## config.mk

```make
export PLATFORM = asap7
export DESIGN_NAME = mbist_march_ctrl
export DESIGN_NICKNAME = d
export VERILOG_FILES = /design/src/rtl/mbist_pkg.sv /design/src/rtl/mbist_addr_gen.sv /design/src/rtl/mbist_march_ctrl.sv
export SDC_FILE = /design/constraint.sdc
export NUM_CORES = 1
export LEC_CHECK = 0
export BUFFER_PORTS_ARGS = -buffer_cell BUFx2_ASAP7_75t_R
export CAP_MARGIN = 20
export CORE_MARGIN = 1.5
export CORE_UTILIZATION = 34
export CORNER = BC
export CTS_BUF_LIST = BUFx8_ASAP7_75t_R
export DETAILED_ROUTE_END_ITERATION = 12
export HOLD_SLACK_MARGIN = 5.0
export SYNTH_ARGS = -nofsm -noshare
export SYNTH_HDL_FRONTEND = slang
export SYNTH_SLANG_ARGS = --single-unit
export TNS_END_PERCENT = 20
```

## constraint.sdc

```tcl
# times in ps, capacitances in fF
create_clock -name clk -period 400 [get_ports clk]
set_input_delay 60 -clock clk [delete_from_list [all_inputs] [get_ports clk]]
set_output_delay 60 -clock clk [all_outputs]
set_load 1 [all_outputs]
```

## src/rtl/mbist_pkg.sv

```systemverilog
// mbist_pkg: shared types and March C- element tables for the MBIST sequencer.
//   elem_e    : march element index M0..M5
//   state_e   : sequencer FSM states
//   elem_nops : operations per address in an element
//   elem_down : element walks addresses CAPACITY..0
//   op_we     : operation is a write (phase 0 = first op of the element)
//   op_val    : data pattern bit of the operation (0 = all-zeros, 1 = all-ones)
package mbist_pkg;

    typedef enum logic [2:0] {
        M0 = 3'd0,
        M1 = 3'd1,
        M2 = 3'd2,
        M3 = 3'd3,
        M4 = 3'd4,
        M5 = 3'd5
    } elem_e;

    typedef enum logic [1:0] {
        IDLE  = 2'd0,
        RUN   = 2'd1,
        DRAIN = 2'd2,
        DONE  = 2'd3
    } state_e;

    // Covers the stage1 + two-stage compare delay of the last issued read.
    localparam int unsigned DRAIN_CYCLES = 3;

    function automatic logic [1:0] elem_nops(input elem_e e);
        return (e == M0 || e == M5) ? 2'd1 : 2'd2;
    endfunction

    function automatic logic elem_down(input elem_e e);
        return (e == M3 || e == M4 || e == M5);
    endfunction

    // M0 is a lone write, M5 a lone read; the rest are read-then-write.
    function automatic logic op_we(input elem_e e, input logic ph);
        case (e)
            M0:      return 1'b1;
            M5:      return 1'b0;
            default: return ph;
        endcase
    endfunction

    // M1/M3: r0,w1   M2/M4: r1,w0   M0: w0   M5: r0
    function automatic logic op_val(input elem_e e, input logic ph);
        case (e)
            M1, M3:  return ph;
            M2, M4:  return ~ph;
            default: return 1'b0;
        endcase
    endfunction

endpackage

```

## src/rtl/mbist_addr_gen.sv

```systemverilog
// mbist_addr_gen: up/down address counter for one march element.
//   clk_i, rst_i : clock, asynchronous active-high reset
//   load_i       : load start address for direction down_i (0 or CAPACITY)
//   down_i       : direction applied on load
//   step_i       : advance one address in the loaded direction
//   addr_o       : current address
//   last_o       : current address is the final one of the walk
module mbist_addr_gen #(
    parameter int unsigned ADDR_WIDTH = 4,
    parameter int unsigned CAPACITY   = 15
) (
    input  logic                  clk_i,
    input  logic                  rst_i,
    input  logic                  load_i,
    input  logic                  down_i,
    input  logic                  step_i,
    output logic [ADDR_WIDTH-1:0] addr_o,
    output logic                  last_o
);

    localparam logic [ADDR_WIDTH-1:0] TOP = ADDR_WIDTH'(CAPACITY);

    logic [ADDR_WIDTH-1:0] addr_q;
    logic                  down_q;

    always_ff @(posedge clk_i or posedge rst_i) begin
        if (rst_i) begin
            addr_q <= '0;
            down_q <= 1'b0;
        end else if (load_i) begin
            down_q <= down_i;
            addr_q <= down_i ? TOP : '0;
        end else if (step_i) begin
            addr_q <= down_q ? (addr_q - ADDR_WIDTH'(1)) : (addr_q + ADDR_WIDTH'(1));
        end
    end

    assign addr_o = addr_q;
    assign last_o = down_q ? (addr_q == '0) : (addr_q == TOP);

endmodule

```

## src/rtl/mbist_march_ctrl.sv

```systemverilog
// mbist_march_ctrl: March C- MBIST sequencer for a single-port memory with a
// one-cycle wdata register and two-cycle read latency.
//   clk, rst          : clock (shared with memory), asynchronous active-high reset
//   start             : begin a test (accepted only in IDLE or DONE)
//   busy / done       : run in progress / run finished (level until next start)
//   fail              : sticky mismatch flag
//   fail_addr/bits/elem : address, expected^read mask and element of first mismatch
//   mem_write_read    : 1 = write, 0 = read
//   mem_address       : memory address
//   mem_wdata         : write data, one cycle ahead of its write command
//   mem_rdata         : memory read data
// Build option MBIST_DIAG_EN: never stop early; adds err_cnt (saturating count
// of all mismatching reads).
module mbist_march_ctrl
    import mbist_pkg::*;
#(
    parameter int unsigned DATA_WIDTH = 8,
    parameter int unsigned ADDR_WIDTH = 4,
    parameter int unsigned CAPACITY   = 15
) (
    input  logic                  clk,
    input  logic                  rst,
    input  logic                  start,
    output logic                  busy,
    output logic                  done,
    output logic                  fail,
    output logic [ADDR_WIDTH-1:0] fail_addr,
    output logic [DATA_WIDTH-1:0] fail_bits,
    output logic [2:0]            fail_elem,
    output logic                  mem_write_read,
    output logic [ADDR_WIDTH-1:0] mem_address,
    output logic [DATA_WIDTH-1:0] mem_wdata,
    input  logic [DATA_WIDTH-1:0] mem_rdata
`ifdef MBIST_DIAG_EN
    ,
    output logic [15:0]           err_cnt
`endif
);

    state_e                state_q;
    elem_e                 elem_q, elem_d;
    logic                  ph_q;
    logic [1:0]            drain_cnt_q;
    logic                  busy_q, done_q, fail_q;
    logic [ADDR_WIDTH-1:0] fail_addr_q;
    logic [DATA_WIDTH-1:0] fail_bits_q;
    elem_e                 fail_elem_q;

    // Stage1 (drives the memory) and the two-stage compare delay.
    logic                  s1_we_q, s1_rv_q, d1_rv_q, d2_rv_q;
    logic [ADDR_WIDTH-1:0] s1_addr_q, d1_addr_q, d2_addr_q;
    logic [DATA_WIDTH-1:0] s1_exp_q, d1_exp_q, d2_exp_q;
    elem_e                 s1_elem_q, d1_elem_q, d2_elem_q;

    logic                  gen_load, gen_down, gen_step, addr_last;
    logic [ADDR_WIDTH-1:0] addr;
    logic                  start_ok, issue, stop, last_ph, mism;
    logic                  s0_we;
    logic [DATA_WIDTH-1:0] s0_data;

    mbist_addr_gen #(
        .ADDR_WIDTH (ADDR_WIDTH),
        .CAPACITY   (CAPACITY)
    ) u_addr_gen (
        .clk_i  (clk),
        .rst_i  (rst),
        .load_i (gen_load),
        .down_i (gen_down),
        .step_i (gen_step),
        .addr_o (addr),
        .last_o (addr_last)
    );

    always_comb begin
        mism     = d2_rv_q && (mem_rdata != d2_exp_q);
        start_ok = start && (state_q == IDLE || state_q == DONE);
`ifdef MBIST_DIAG_EN
        stop     = 1'b0;
`else
        stop     = mism;
`endif
        issue    = (state_q == RUN) && !stop;
        last_ph  = ({1'b0, ph_q} == (elem_nops(elem_q) - 2'd1));
        s0_we    = op_we(elem_q, ph_q);
        s0_data  = {DATA_WIDTH{op_val(elem_q, ph_q)}};
        elem_d   = elem_e'(elem_q + 3'd1);
        gen_load = 1'b0;
        gen_down = 1'b0;
        gen_step = 1'b0;
        if (start_ok) begin
            gen_load = 1'b1;
            gen_down = elem_down(M0);
        end else if (issue && last_ph) begin
            if (!addr_last) begin
                gen_step = 1'b1;
            end else if (elem_q != M5) begin
                gen_load = 1'b1;
                gen_down = elem_down(elem_d);
            end
        end
    end

    always_ff @(posedge clk or posedge rst) begin
        if (rst) begin
            state_q     <= IDLE;
            elem_q      <= M0;
            ph_q        <= 1'b0;
            drain_cnt_q <= '0;
            busy_q      <= 1'b0;
            done_q      <= 1'b0;
            fail_q      <= 1'b0;
            fail_addr_q <= '0;
            fail_bits_q <= '0;
            fail_elem_q <= M0;
`ifdef MBIST_DIAG_EN
            err_cnt     <= '0;
`endif
        end else begin
            // Capture is first-mismatch only; in-flight reads after a stop
            // are still compared but cannot overwrite.
            if (mism && !fail_q) begin
                fail_q      <= 1'b1;
                fail_addr_q <= d2_addr_q;
                fail_bits_q <= mem_rdata ^ d2_exp_q;
                fail_elem_q <= d2_elem_q;
            end
`ifdef MBIST_DIAG_EN
            if (mism && err_cnt != '1) begin
                err_cnt <= err_cnt + 16'd1;
            end
`endif
            case (state_q)
                IDLE, DONE: begin
                    if (start_ok) begin
                        state_q     <= RUN;
                        elem_q      <= M0;
                        ph_q        <= 1'b0;
                        busy_q      <= 1'b1;
                        done_q      <= 1'b0;
                        fail_q      <= 1'b0;
                        fail_addr_q <= '0;
                        fail_bits_q <= '0;
                        fail_elem_q <= M0;
`ifdef MBIST_DIAG_EN
                        err_cnt     <= '0;
`endif
                    end
                end
                RUN: begin
                    if (stop) begin
                        state_q     <= DRAIN;
                        drain_cnt_q <= '0;
                    end else if (!last_ph) begin
                        ph_q <= 1'b1;
                    end else begin
                        ph_q <= 1'b0;
                        if (addr_last) begin
                            if (elem_q == M5) begin
                                state_q     <= DRAIN;
                                drain_cnt_q <= '0;
                            end else begin
                                elem_q <= elem_d;
                            end
                        end
                    end
                end
                DRAIN: begin
                    drain_cnt_q <= drain_cnt_q + 2'd1;
                    if (drain_cnt_q == 2'(DRAIN_CYCLES - 1)) begin
                        state_q <= DONE;
                        busy_q  <= 1'b0;
                        done_q  <= 1'b1;
                    end
                end
                default: state_q <= IDLE;
            endcase
        end
    end

    always_ff @(posedge clk or posedge rst) begin
        if (rst) begin
            s1_we_q   <= 1'b0;
            s1_rv_q   <= 1'b0;
            s1_addr_q <= '0;
            s1_exp_q  <= '0;
            s1_elem_q <= M0;
            d1_rv_q   <= 1'b0;
            d1_addr_q <= '0;
            d1_exp_q  <= '0;
            d1_elem_q <= M0;
            d2_rv_q   <= 1'b0;
            d2_addr_q <= '0;
            d2_exp_q  <= '0;
            d2_elem_q <= M0;
        end else begin
            s1_we_q   <= issue && s0_we;
            s1_rv_q   <= issue && !s0_we;
            s1_addr_q <= issue ? addr : '0;
            s1_exp_q  <= issue ? s0_data : '0;
            s1_elem_q <= elem_q;
            d1_rv_q   <= s1_rv_q;
            d1_addr_q <= s1_addr_q;
            d1_exp_q  <= s1_exp_q;
            d1_elem_q <= s1_elem_q;
            d2_rv_q   <= d1_rv_q;
            d2_addr_q <= d1_addr_q;
            d2_exp_q  <= d1_exp_q;
            d2_elem_q <= d1_elem_q;
        end
    end

    assign busy           = busy_q;
    assign done           = done_q;
    assign fail           = fail_q;
    assign fail_addr      = fail_addr_q;
    assign fail_bits      = fail_bits_q;
    assign fail_elem      = fail_elem_q;
    assign mem_write_read = s1_we_q;
    assign mem_address    = s1_addr_q;
    // Stage0 data goes out directly so the memory's wdata register holds it
    // when stage1 presents the matching write command.
    assign mem_wdata      = (state_q == RUN) ? s0_data : '0;

endmodule

```

==> impl_results.md, run 1 <==
- RePlAce Congestion: 0.495
- Post-CTS Setup Inserts: 0
- Syn Inst Count: 274
- CTS Buffer Depth: 2
- Die outline area: 198 sq um
- Nets: 381
- Multi-input gate area: 15.2 sq um
- CP cell instances: INVx1 -> OR5x1 -> AOI22x1 -> OR3x1 -> OA211x2
- Power per cell area: 14300 nW/um^2
- CP bufs+invs: 1
- Launch point of the worst reg-to-reg path: d2_exp_q[6]
- Crit path arrival time: 314 ps
- Static Leak: 0.0235 uW
- Slew HR: 44.9%
- Levels on crit path: 5
- TritonRoute pass-1 iters: 2
- CP endpoint kind: flop
- Vias in the first global route: 2451
- Max-cap violation count: 0
- Setup TNS: 0 ps
- Grt ovf: 0
- Critical path's largest stage delay: 85 ps
- Worst setup path startpoint: d2_exp_q[6]
- Latest clock arrival within the worst-skew pair: 40 ps
- CP Class: flop to flop
- Worst Max-Slew Pin Slew: 176 ps
- Avg Inst Size Synth: 0.152 sq um
- Post-synth top area share: 53.7%
- Slowest cell on the critical path: OR3x1
- Via count: 2547
- Tot GR Track Use: 4.55%
- Flops & latches, synth: 59
- # port buffers: 41
- Number of fill cells in the layout: 610
- Type of the most critical hold path: flop to flop
- Area leader, netlist: DFFASRHQNx1
- Share of cells above drive strength 1: 31.0%
- CP endpoint: fail_bits[1]
- Initial core utilization: 35.0%
- Synthesis-to-layout area growth: 21.7%
- Largest net degree at the start of global routing: 60
- Period minus WS final: 287 ps
- # diodes: 0
- Sequential area share after synthesis: 53.7%
- Routed WL per cell: 1.52 um
- Ys flop type: DFFASRHQNx1
- Top delay family on crit path: simple AND/OR/NAND/NOR gates
- Routed WL: 692 um
- Max Clock Freq: 3480 MHz
- Cts hold-fix bufs: 0
- Max IR drop VDD: 3.96 mV
- Core area: 119 sq um
- Ranking of synthesized cells by area: DFFASRHQNx1 (54%), NAND2x1 (6.7%), INVx1 (5.8%)
- Final WS setup: 113 ps
- DPL Wire Length: 507 um
- Crit path launch type: flop
- CTS tree: done
- CTS resizes: 0
- Final hold viol count: 0
- Status: completed
- Die width: 14.1 um
- Root Driver: BUFx8
- Die H: 14.1 um
- DRC: 0
- Htree depth: 3
- Global-route wire length before repair: 1170 um
- Async SR Flop Fraction: 100%
- FF-to-FF setup slack: 113 ps
- Worst slack, placed: 116 ps
- TritonCTS sink count: 59
- Pins Over Slew Limit: 0
- Top cells by count, synth: DFFASRHQNx1 (59), INVx1 (55), NAND2x1 (32)
- Via/cell ratio: 5.61
- Req. time, crit path: 427 ps
- Antenna violation net count after detailed routing: 0
- Reg clk slew, reported paths: 12 ps
- Setup violators final: 0
- RSZ-0062 raised after global routing: no
- IO Count: 42
- Reg2reg end: fail_bits[1]
- Synth Warn #: 1
- CTS buffer count: 9
- Top-count cell post-synth: DFFASRHQNx1
- Depth of the worst register-to-register path: 5
- Largest fanout on the critical path: 30
- # rows: 40
- Synthesized area: 41.7 sq um
- Worst clock skew: 2.68 ps
- DR iter-0 viols: 76
- Library cells used by synthesis: 34
- Reg area: 22.4 sq um
- Fin crit share: 71.7%
==> power by group <==
part | switching [uW] | internal (uW) | total, uW
combinational | 125 | 125 | 250
clock | 99.0 | 123 | 222
sequential | 44.4 | 210 | 254
==> worst min path at each step <==
stage / from / endpoint / depth (start not counted)
6_report: d1_addr_q[1] / d2_addr_q[1] / 1
5_1_grt: d1_addr_q[1] / d2_addr_q[1] / 1
3_3_place_gp: d1_addr_q[3] / d2_addr_q[3] / 1
3_5_place_dp: d1_addr_q[1] / d2_addr_q[1] / 1
4_1_cts: d1_addr_q[1] / d2_addr_q[1] / 1
2_1_floorplan: s1_elem_q[0] / d1_elem_q[0] / 1
==> placed cells by master (no fill, tap or decap), types with 2 or more instances in the layout <==
| cell | n |
|---|---|
| AND2x2 | 9 |
| AND3x1 | 4 |
| AND4x1 | 2 |
| AO21x1 | 9 |
| AOI21x1 | 3 |
| BUFx2 | 41 |
| BUFx8 | 10 |
| DFFASRHQNx1 | 59 |
| INVx1 | 55 |
| INVx2 | 2 |
| INVx3 | 2 |
| INVx5 | 3 |
| NAND2x1 | 32 |
| NOR2x1 | 9 |
| OA211x2 | 17 |
| OA21x2 | 8 |
| OAI21x1 | 5 |
| OAI22x1 | 2 |
| OR2x2 | 3 |
| OR3x1 | 5 |
| OR4x1 | 4 |
| OR5x1 | 4 |
| TIEHIx1 | 59 |
| XNOR2x1 | 3 |
| XNOR2x2 | 11 |
| XOR2x2 | 2 |
==> state kept, by name, summed over array words and instances, names as in the netlist, 2 cells and up <==
register           cells
d1_addr_q              4
d1_elem_q              3
d2_addr_q              4
d2_elem_q              3
drain_cnt_q            2
elem_q                 3
fail_addr              4
fail_bits              8
fail_elem              3
mem_address            4
s1_elem_q              3
state_q                2
u_addr_gen.addr_o      4
==> area by class of cell <==
type	instances	area share [%]
flip-flops and latches	59	44.1
clock inverters	6	1.52
inverters	58	5.15
repair buffers	42	6.06
multi-input cells	140	30.0
tie cells	59	5.09
well taps	80	4.60
clock buffers	10	3.45
==> cells by family after synthesis <==
logic type / count (synthesis) / share of synthesized area [%]
AND/OR/NAND/NOR: 76 / 17.0
buffers and inverters: 74 / 9.69
flip-flops: 59 / 53.7
AO/OA/AOI/OAI: 47 / 12.8
XOR/XNOR: 16 / 6.26
adder cells (fa/ha/maj): 1 / 0.490
other: 1 / 0.105
==> per-layer routing <==
layer,GRT usage [%],routed length [um],up-vias
M5,1.36,14,0
M6,0,0,0
M4,2.47,76,18
M3,8.84,332,124
M1,-,-,982
M7,0,0,-
M2,9.74,270,1423
==> metrics by stage <==
stage	utilization (%)	power, uW	hold slack, ps	instances	instance area [sq um]
2_1_floorplan	-	472	30.8	332	44.2
3_3_place_gp	40.5	507	30.9	438	48.2
3_5_place_dp	40.5	510	31.2	438	48.2
4_1_cts	42.6	733	29.9	454	50.7
5_1_grt	42.6	756	30.4	454	50.7
6_report	42.6	727	29.3	454	50.7
No activity file was read; power rests on OpenSTA's default activity.
==> run 2: changes to the inputs <==
Settings changed: ABC_AREA from default to 1.
Clock period 400 ps to 290 ps, I/O delays scaled along.
==> impl_results.md, run 2 <==
- Root Driver: BUFx8 (unchanged)
- Syn Inst Count: 289 (was 274)
- Area leader, netlist: DFFASRHQNx1 (unchanged)
- CTS buffer count: 9 (unchanged)
- Post-synth top area share: 51.3% (was 53.7%)
- Commonest non-fill, non-tap cells in the layout: DFFASRHQNx1 (59), TIEHIx1 (59), INVx1 (56), BUFx2 (41), NOR2x1 (22) (was DFFASRHQNx1 (59), TIEHIx1 (59), INVx1 (55), BUFx2 (41), NAND2x1 (32))
- Static Leak: 0.0237 uW (was 0.0235 uW)
- Via count: 2542 (was 2547)
- Reg area: 22.4 sq um (unchanged)
- Status: completed (unchanged)
- Routed WL per cell: 1.44 um (was 1.52 um)
- DPL Wire Length: 530 um (was 507 um)
- DR iter-0 viols: 25 (was 76)
- CTS tree: done (unchanged)
- # rows: 41 (was 40)
- Synthesized area: 43.6 sq um (was 41.7 sq um)
- Post-CTS Setup Inserts: 0 (unchanged)
- Async SR Flop Fraction: 100% (unchanged)
- Largest register FFs: 8 (unchanged)
- RSZ-0062 raised after global routing: no (unchanged)
- Htree depth: 3 (unchanged)
- Depth of the worst register-to-register path: 9 (was 5)
- Placed cell area: 50.3 sq um (was 48.2 sq um)
- Die width: 14.3 um (was 14.1 um)
- Reg clk slew, reported paths: 11 ps (was 12 ps)
- Largest fanout on the critical path: 12 (was 30)
- IO Count: 42 (unchanged)
- Global-route wire length before repair: 1180 um (was 1170 um)
- # port buffers: 41 (unchanged)
- Nets: 397 (was 381)
- Setup violators final: 0 (unchanged)
- DRC: 0 (unchanged)
- Avg Inst Size Synth: 0.151 sq um (was 0.152 sq um)
- Power per cell area: 28800 nW/um^2 (was 14300 nW/um^2)
- Crit path arrival time: 280 ps (was 314 ps)
- Detail Route M4 WL: 48 um (was 76 um)
- Share of cells above drive strength 1: 27.4% (was 31.0%)
- Via/cell ratio: 5.39 (was 5.61)
- Final hold viol count: 0 (unchanged)
- Worst Max-Slew Pin Slew: 210 ps (was 176 ps)
- Flops & latches, synth: 59 (unchanged)
- CTS resizes: 0 (unchanged)
- Req. time, crit path: 315 ps (was 427 ps)
- Vias in the first global route: 2434 (was 2451)
- # diodes: 0 (unchanged)
- Final Cell Area: 52.5 sq um (was 50.7 sq um)
- Tot GR Track Use: 4.43% (was 4.55%)
- Fin crit share: 88.0% (was 71.7%)
- Routed WL: 678 um (was 692 um)
- Synthesis-to-layout area growth: 20.4% (was 21.7%)
- Sequential area share after synthesis: 51.3% (was 53.7%)
- Launch point of the worst reg-to-reg path: d2_exp_q[6] (unchanged)
- Die outline area: 205 sq um (was 198 sq um)
- Multi-input gate area: 16.9 sq um (was 15.2 sq um)
- Max IR drop VDD: 10.6 mV (was 3.96 mV)
- CP Class: flop to flop (unchanged)
- Ys flop type: DFFASRHQNx1 (unchanged)
- Worst clock skew: 1.73 ps (was 2.68 ps)
- Largest net degree at the start of global routing: 60 (unchanged)
- Die H: 14.3 um (was 14.1 um)
- M3 Wirelength: 338 um (was 332 um)
- Reg2reg end: u_addr_gen.addr_o[2] (was fail_bits[1])
- CTS Buffer Depth: 2 (unchanged)
- Setup TNS: 0 ps (unchanged)
- Hold depth: 1 (unchanged)
- Max-cap violation count: 0 (unchanged)
- Top-count cell post-synth: DFFASRHQNx1 (unchanged)
- TritonCTS sink count: 59 (unchanged)
- Period minus WS final: 255 ps (was 287 ps)
- Slew HR: 34.5% (was 44.9%)
- Antenna violation net count after detailed routing: 0 (unchanged)
- Crit path launch type: flop (unchanged)
- Top cells by count, synth: DFFASRHQNx1 (59), INVx1 (56), NOR2x1 (22) (was DFFASRHQNx1 (59), INVx1 (55), NAND2x1 (32))
- TritonRoute pass-1 iters: 2 (unchanged)
- Max Clock Freq: 3920 MHz (was 3480 MHz)
- RePlAce Congestion: 0.491 (was 0.495)
- CP endpoint kind: flop (unchanged)
- FF-to-FF setup slack: 35 ps (was 113 ps)
- Ranking of synthesized cells by area: DFFASRHQNx1 (51%), INVx1 (5.6%), AOI21x1 (5.3%) (was DFFASRHQNx1 (54%), NAND2x1 (6.7%), INVx1 (5.8%))
- Core area: 125 sq um (was 119 sq um)
- Pins Over Slew Limit: 0 (unchanged)
- Initial core utilization: 34.9% (was 35.0%)
- Cts hold-fix bufs: 0 (unchanged)
- Number of fill cells in the layout: 647 (was 610)
- Type of the most critical hold path: flop to flop (unchanged)
- Wl on M2: 261 um (was 270 um)
- Grt ovf: 0 (unchanged)
- Hold Path Origin: d1_addr_q[2] (was d1_addr_q[1])
- Synth Warn #: 1 (unchanged)
- Library cells used by synthesis: 27 (was 34)
- Hold endpoint: d2_addr_q[2] (was d2_addr_q[1])
- Latest clock arrival within the worst-skew pair: 39 ps (was 40 ps)
run 2: cell types whose count changed in the layout (fill, tap and decap cells not counted), moves of 5 or more:
cell     previous run  this run
AOI21x1             3        20
OA211x2            17         1
NAND2x1            32        19
NOR2x1              9        22
AO21x1              9        19
OA21x2              8        17
XOR2x2              2        10
NOR3x1              0         7
XNOR2x2            11         5
AND2x2              9         4
OR3x1               5         0
run 2: worst max-delay path: stages (launching register included):
cell and delay (ps):
DFFASRHQNx1 56, BUFx6f 26, XNOR2x2 24, NOR2x1 10, NAND2x1 12, OAI21x1 14, NAND2x2 15, OAI21x1 32
OR2x2 35, AOI21x1 10
run 2: area by class of cell:
type	instances	area share, %
flip-flops and latches	59	42.6
multi-input cells	152	32.1
repair buffers	45	6.47
inverters	59	5.02
tie cells	59	4.91
well taps	82	4.55
clock buffers	11	3.66
clock inverters	5	0.639
run 2: power breakdown:
part | internal [uW] | leakage, uW | switching [uW] | total [uW]
sequential | 426 | 0.00625 | 81.1 | 507
combinational | 312 | 0.0155 | 395 | 707
clock | 177 | 0.00189 | 120 | 298
run 2: cell families (layout without fill, tap and decap cells):
logic type,count (synthesis),after routing,share of synthesized area [%]
buffers and inverters,77,120,9.93
AOI/OAI and AO/OA,67,67,16.2
and+or+nand+nor,66,66,15.3
DFF,59,59,51.3
xor gates and xnor gates,18,18,6.72
adders and majority gates,1,1,0.468
other,1,59,0.100
run 2: how the worst max path moves through the flow:
stage | cells after the start | startpoint | end | slack [ps]
6_report | 9 | d2_exp_q[6] | u_addr_gen.addr_o[2] | 35
5_1_grt | 9 | d2_exp_q[6] | u_addr_gen.addr_o[1] | 25
4_1_cts | 9 | d2_exp_q[6] | u_addr_gen.addr_o[2] | 35
3_5_place_dp | 9 | d2_exp_q[6] | u_addr_gen.addr_o[2] | 38
3_3_place_gp | 9 | d2_exp_q[6] | u_addr_gen.addr_o[1] | 40
2_1_floorplan | 10 | d2_exp_q[6] | fail_bits[1] | 72
run 2: layer usage:
| metal | share of wire, % | GRT usage, % |
|---|---|---|
| M2 | 38 | 9.55 |
| M5 | 4.3 | 2.16 |
| M7 | 0 | 0 |
| M4 | 7.1 | 1.79 |
| M3 | 50 | 8.34 |
| M6 | 0 | 0 |
run 2: per-stage QoR:
step	std cells	hold WS, ps	total power (uW)	worst slack, ps	utilization, %
6_report	472	29.6	1510	34.8	42.0
5_1_grt	472	29.6	1580	25.2	42.0
4_1_cts	472	30.2	1530	35.0	42.0
3_5_place_dp	456	31.1	1230	38.3	40.2
3_3_place_gp	456	30.9	1220	40.5	40.2
2_1_floorplan	347	30.8	1130	72.0	-
==> run 3: changes to the inputs <==
Settings changed: PLACE_DENSITY_LB_ADDON from default to 0.15.
==> impl_results.md, run 3 (synthesis gave the netlist of run 2 again) <==
- Status: completed (unchanged)
- Synthesis-to-layout area growth: 20.9% (was 20.4%)
- IO Count: 42 (unchanged)
- Worst Max-Slew Pin Slew: 147 ps (was 210 ps)
- Tot GR Track Use: 4.40% (was 4.43%)
- Die H: 14.3 um (unchanged)
- TritonCTS sink count: 59 (unchanged)
- Combinational power share: 46.7% (was 46.8%)
- Clock power share: 20.4% (was 19.7%)
- Levels on crit path: 5 (was 9)
- Slowest cell on the critical path: DFFASRHQNx1 (unchanged)
- Max Clock Freq: 3820 MHz (was 3920 MHz)
- Max IR drop VDD: 12.5 mV (was 10.6 mV)
- Share of cells above drive strength 1: 27.8% (was 27.4%)
- Pint: 923 uW (was 915 uW)
- Final hold viol count: 0 (unchanged)
- Top delay family on crit path: flip-flops (was simple AND/OR/NAND/NOR gates)
- Commonest non-fill, non-tap cells in the layout: DFFASRHQNx1 (59), TIEHIx1 (59), INVx1 (56), BUFx2 (41), NOR2x1 (22) (unchanged)
- Via/cell ratio: 5.32 (was 5.39)
- Die width: 14.3 um (unchanged)
- # port buffers: 41 (unchanged)
- CP Class: flop to primary output (was flop to flop)
- CTS tree: done (unchanged)
- DR iter-0 viols: 37 (was 25)
- CP cell instances: NAND2x1 -> AO21x1 -> OAI22x1 -> AND2x2 -> BUFx2 (was BUFx6f -> XNOR2x2 -> NOR2x1 -> NAND2x1 -> OAI21x1 -> NAND2x2 -> OAI21x1 -> OR2x2 -> AOI21x1)
- CP endpoint kind: primary output (was flop)
- Pins Over Slew Limit: 0 (unchanged)
- Post-CTS Setup Inserts: 0 (unchanged)
- CP bufs+invs: 1 (unchanged)
- Period minus WS final: 262 ps (was 255 ps)
- DRC: 0 (unchanged)
- Static Leak: 0.0237 uW (about the same)
- Largest net degree at the start of global routing: 60 (unchanged)
- WHS: 29.7 ps (was 29.6 ps)
- Power per cell area: 29000 nW/um^2 (was 28800 nW/um^2)
- RSZ-0062 raised after global routing: no (unchanged)
- DPL Wire Length: 518 um (was 530 um)
- Core Util, Final: 42.2% (was 42.0%)
- Nets: 399 (was 397)
- Max-cap violation count: 0 (unchanged)
- Reg power frac: 32.9% (was 33.6%)
- Die outline area: 205 sq um (unchanged)
- Vias in the first global route: 2392 (was 2434)
- Net Switching: 604 uW (was 596 uW)
- Grt ovf: 0 (unchanged)
- Routed WL per cell: 1.44 um (about the same)
- Worst clock skew: 2.39 ps (was 1.73 ps)
- TritonRoute pass-1 iters: 3 (was 2)
- # rows: 41 (unchanged)
- Crit path launch type: flop (unchanged)
- Req. time, crit path: 247 ps (was 315 ps)
- Hold depth: 1 (unchanged)
- Root Driver: BUFx8 (unchanged)
- Slew HR: 54.1% (was 34.5%)
- Antenna violation net count after detailed routing: 0 (unchanged)
- CTS resizes: 0 (unchanged)
- Fin crit share: 90.4% (was 88.0%)
- RePlAce Congestion: 0.506 (was 0.491)
- Setup TNS: 0 ps (unchanged)
- Largest register FFs: 8 (unchanged)
- Routed WL: 682 um (was 678 um)
- # diodes: 0 (unchanged)
- Setup violators final: 0 (unchanged)
- Initial core utilization: 34.9% (unchanged)
- Largest fanout on the critical path: 8 (was 12)
- Crit path arrival time: 219 ps (was 280 ps)
- Via count: 2520 (was 2542)
- Global-route wire length before repair: 1180 um (about the same)
- Htree depth: 3 (unchanged)
- Core area: 125 sq um (unchanged)
- Cts hold-fix bufs: 0 (unchanged)
- Latest clock arrival within the worst-skew pair: 40 ps (was 39 ps)
- CTS buffer count: 9 (unchanged)
- Sw Ratio: 39.6% (was 39.5%)
- Type of the most critical hold path: flop to flop (unchanged)
- Critical path's largest stage delay: 69 ps (was 56 ps)
- CTS Buffer Depth: 2 (unchanged)
- Reg clk slew, reported paths: 11 ps (about the same)
- Depth of the worst register-to-register path: 9 (unchanged)
## run 3: through the flow
step / std cells / cell area, sq um / power (uW) / setup slack [ps]
after detailed placement: 458 / 50.4 / 1230 / 41.7
after floorplan: 347 / 46.2 / 1130 / 72.0
after global placement: 458 / 50.4 / 1230 / 45.8
final: 474 / 52.7 / 1530 / 28.0
after global routing: 474 / 52.7 / 1600 / 17.1
after CTS: 474 / 52.7 / 1550 / 26.2
## run 3: per-layer routing
| layer | routed length [um] | vias up | track usage (%) |
|---|---|---|---|
| M1 | - | 1007 | - |
| M2 | 293 | 1402 | 10.3 |
| M3 | 317 | 85 | 7.87 |
| M4 | 50 | 26 | 1.88 |
| M5 | 22 | 0 | 1.71 |
| M6 | 0 | 0 | 0 |
| M7 | 0 | - | 0 |
## run 3: final timing paths
check	endpoint	from	slack, ps
worst max-delay path	mem_wdata[4]	elem_q[0]	28
min in group asynchronous	d1_addr_q[0]	rst	37
worst min-delay path	d1_elem_q[2]	s1_elem_q[2]	30
worst max register to register	elem_q[1]	elem_q[0]	40
max in group asynchronous	elem_q[1]	rst	214
worst min register to register	d1_elem_q[2]	s1_elem_q[2]	30
## run 3: power by group through the flow
stage | combinational, uW | sequential, uW | clock [uW]
4_1_cts | 724 | 505 | 317
2_1_floorplan | 637 | 492 | 0
5_1_grt | 760 | 510 | 327
3_5_place_dp | 722 | 510 | 0
3_3_place_gp | 721 | 509 | 0
6_report | 713 | 503 | 311
## run 3: final cells by class
type / count / area [sq um]
Clock buffer: 11 / 1.92
Tap cell: 82 / 2.39
Tie cell: 59 / 2.58
Sequential cell: 59 / 22.4
Fill cell: 658 / 72.2
Clock inverter: 5 / 0.437
Timing Repair Buffer: 47 / 3.51
Multi-Input combinational cell: 152 / 16.9
Inverter: 59 / 2.62
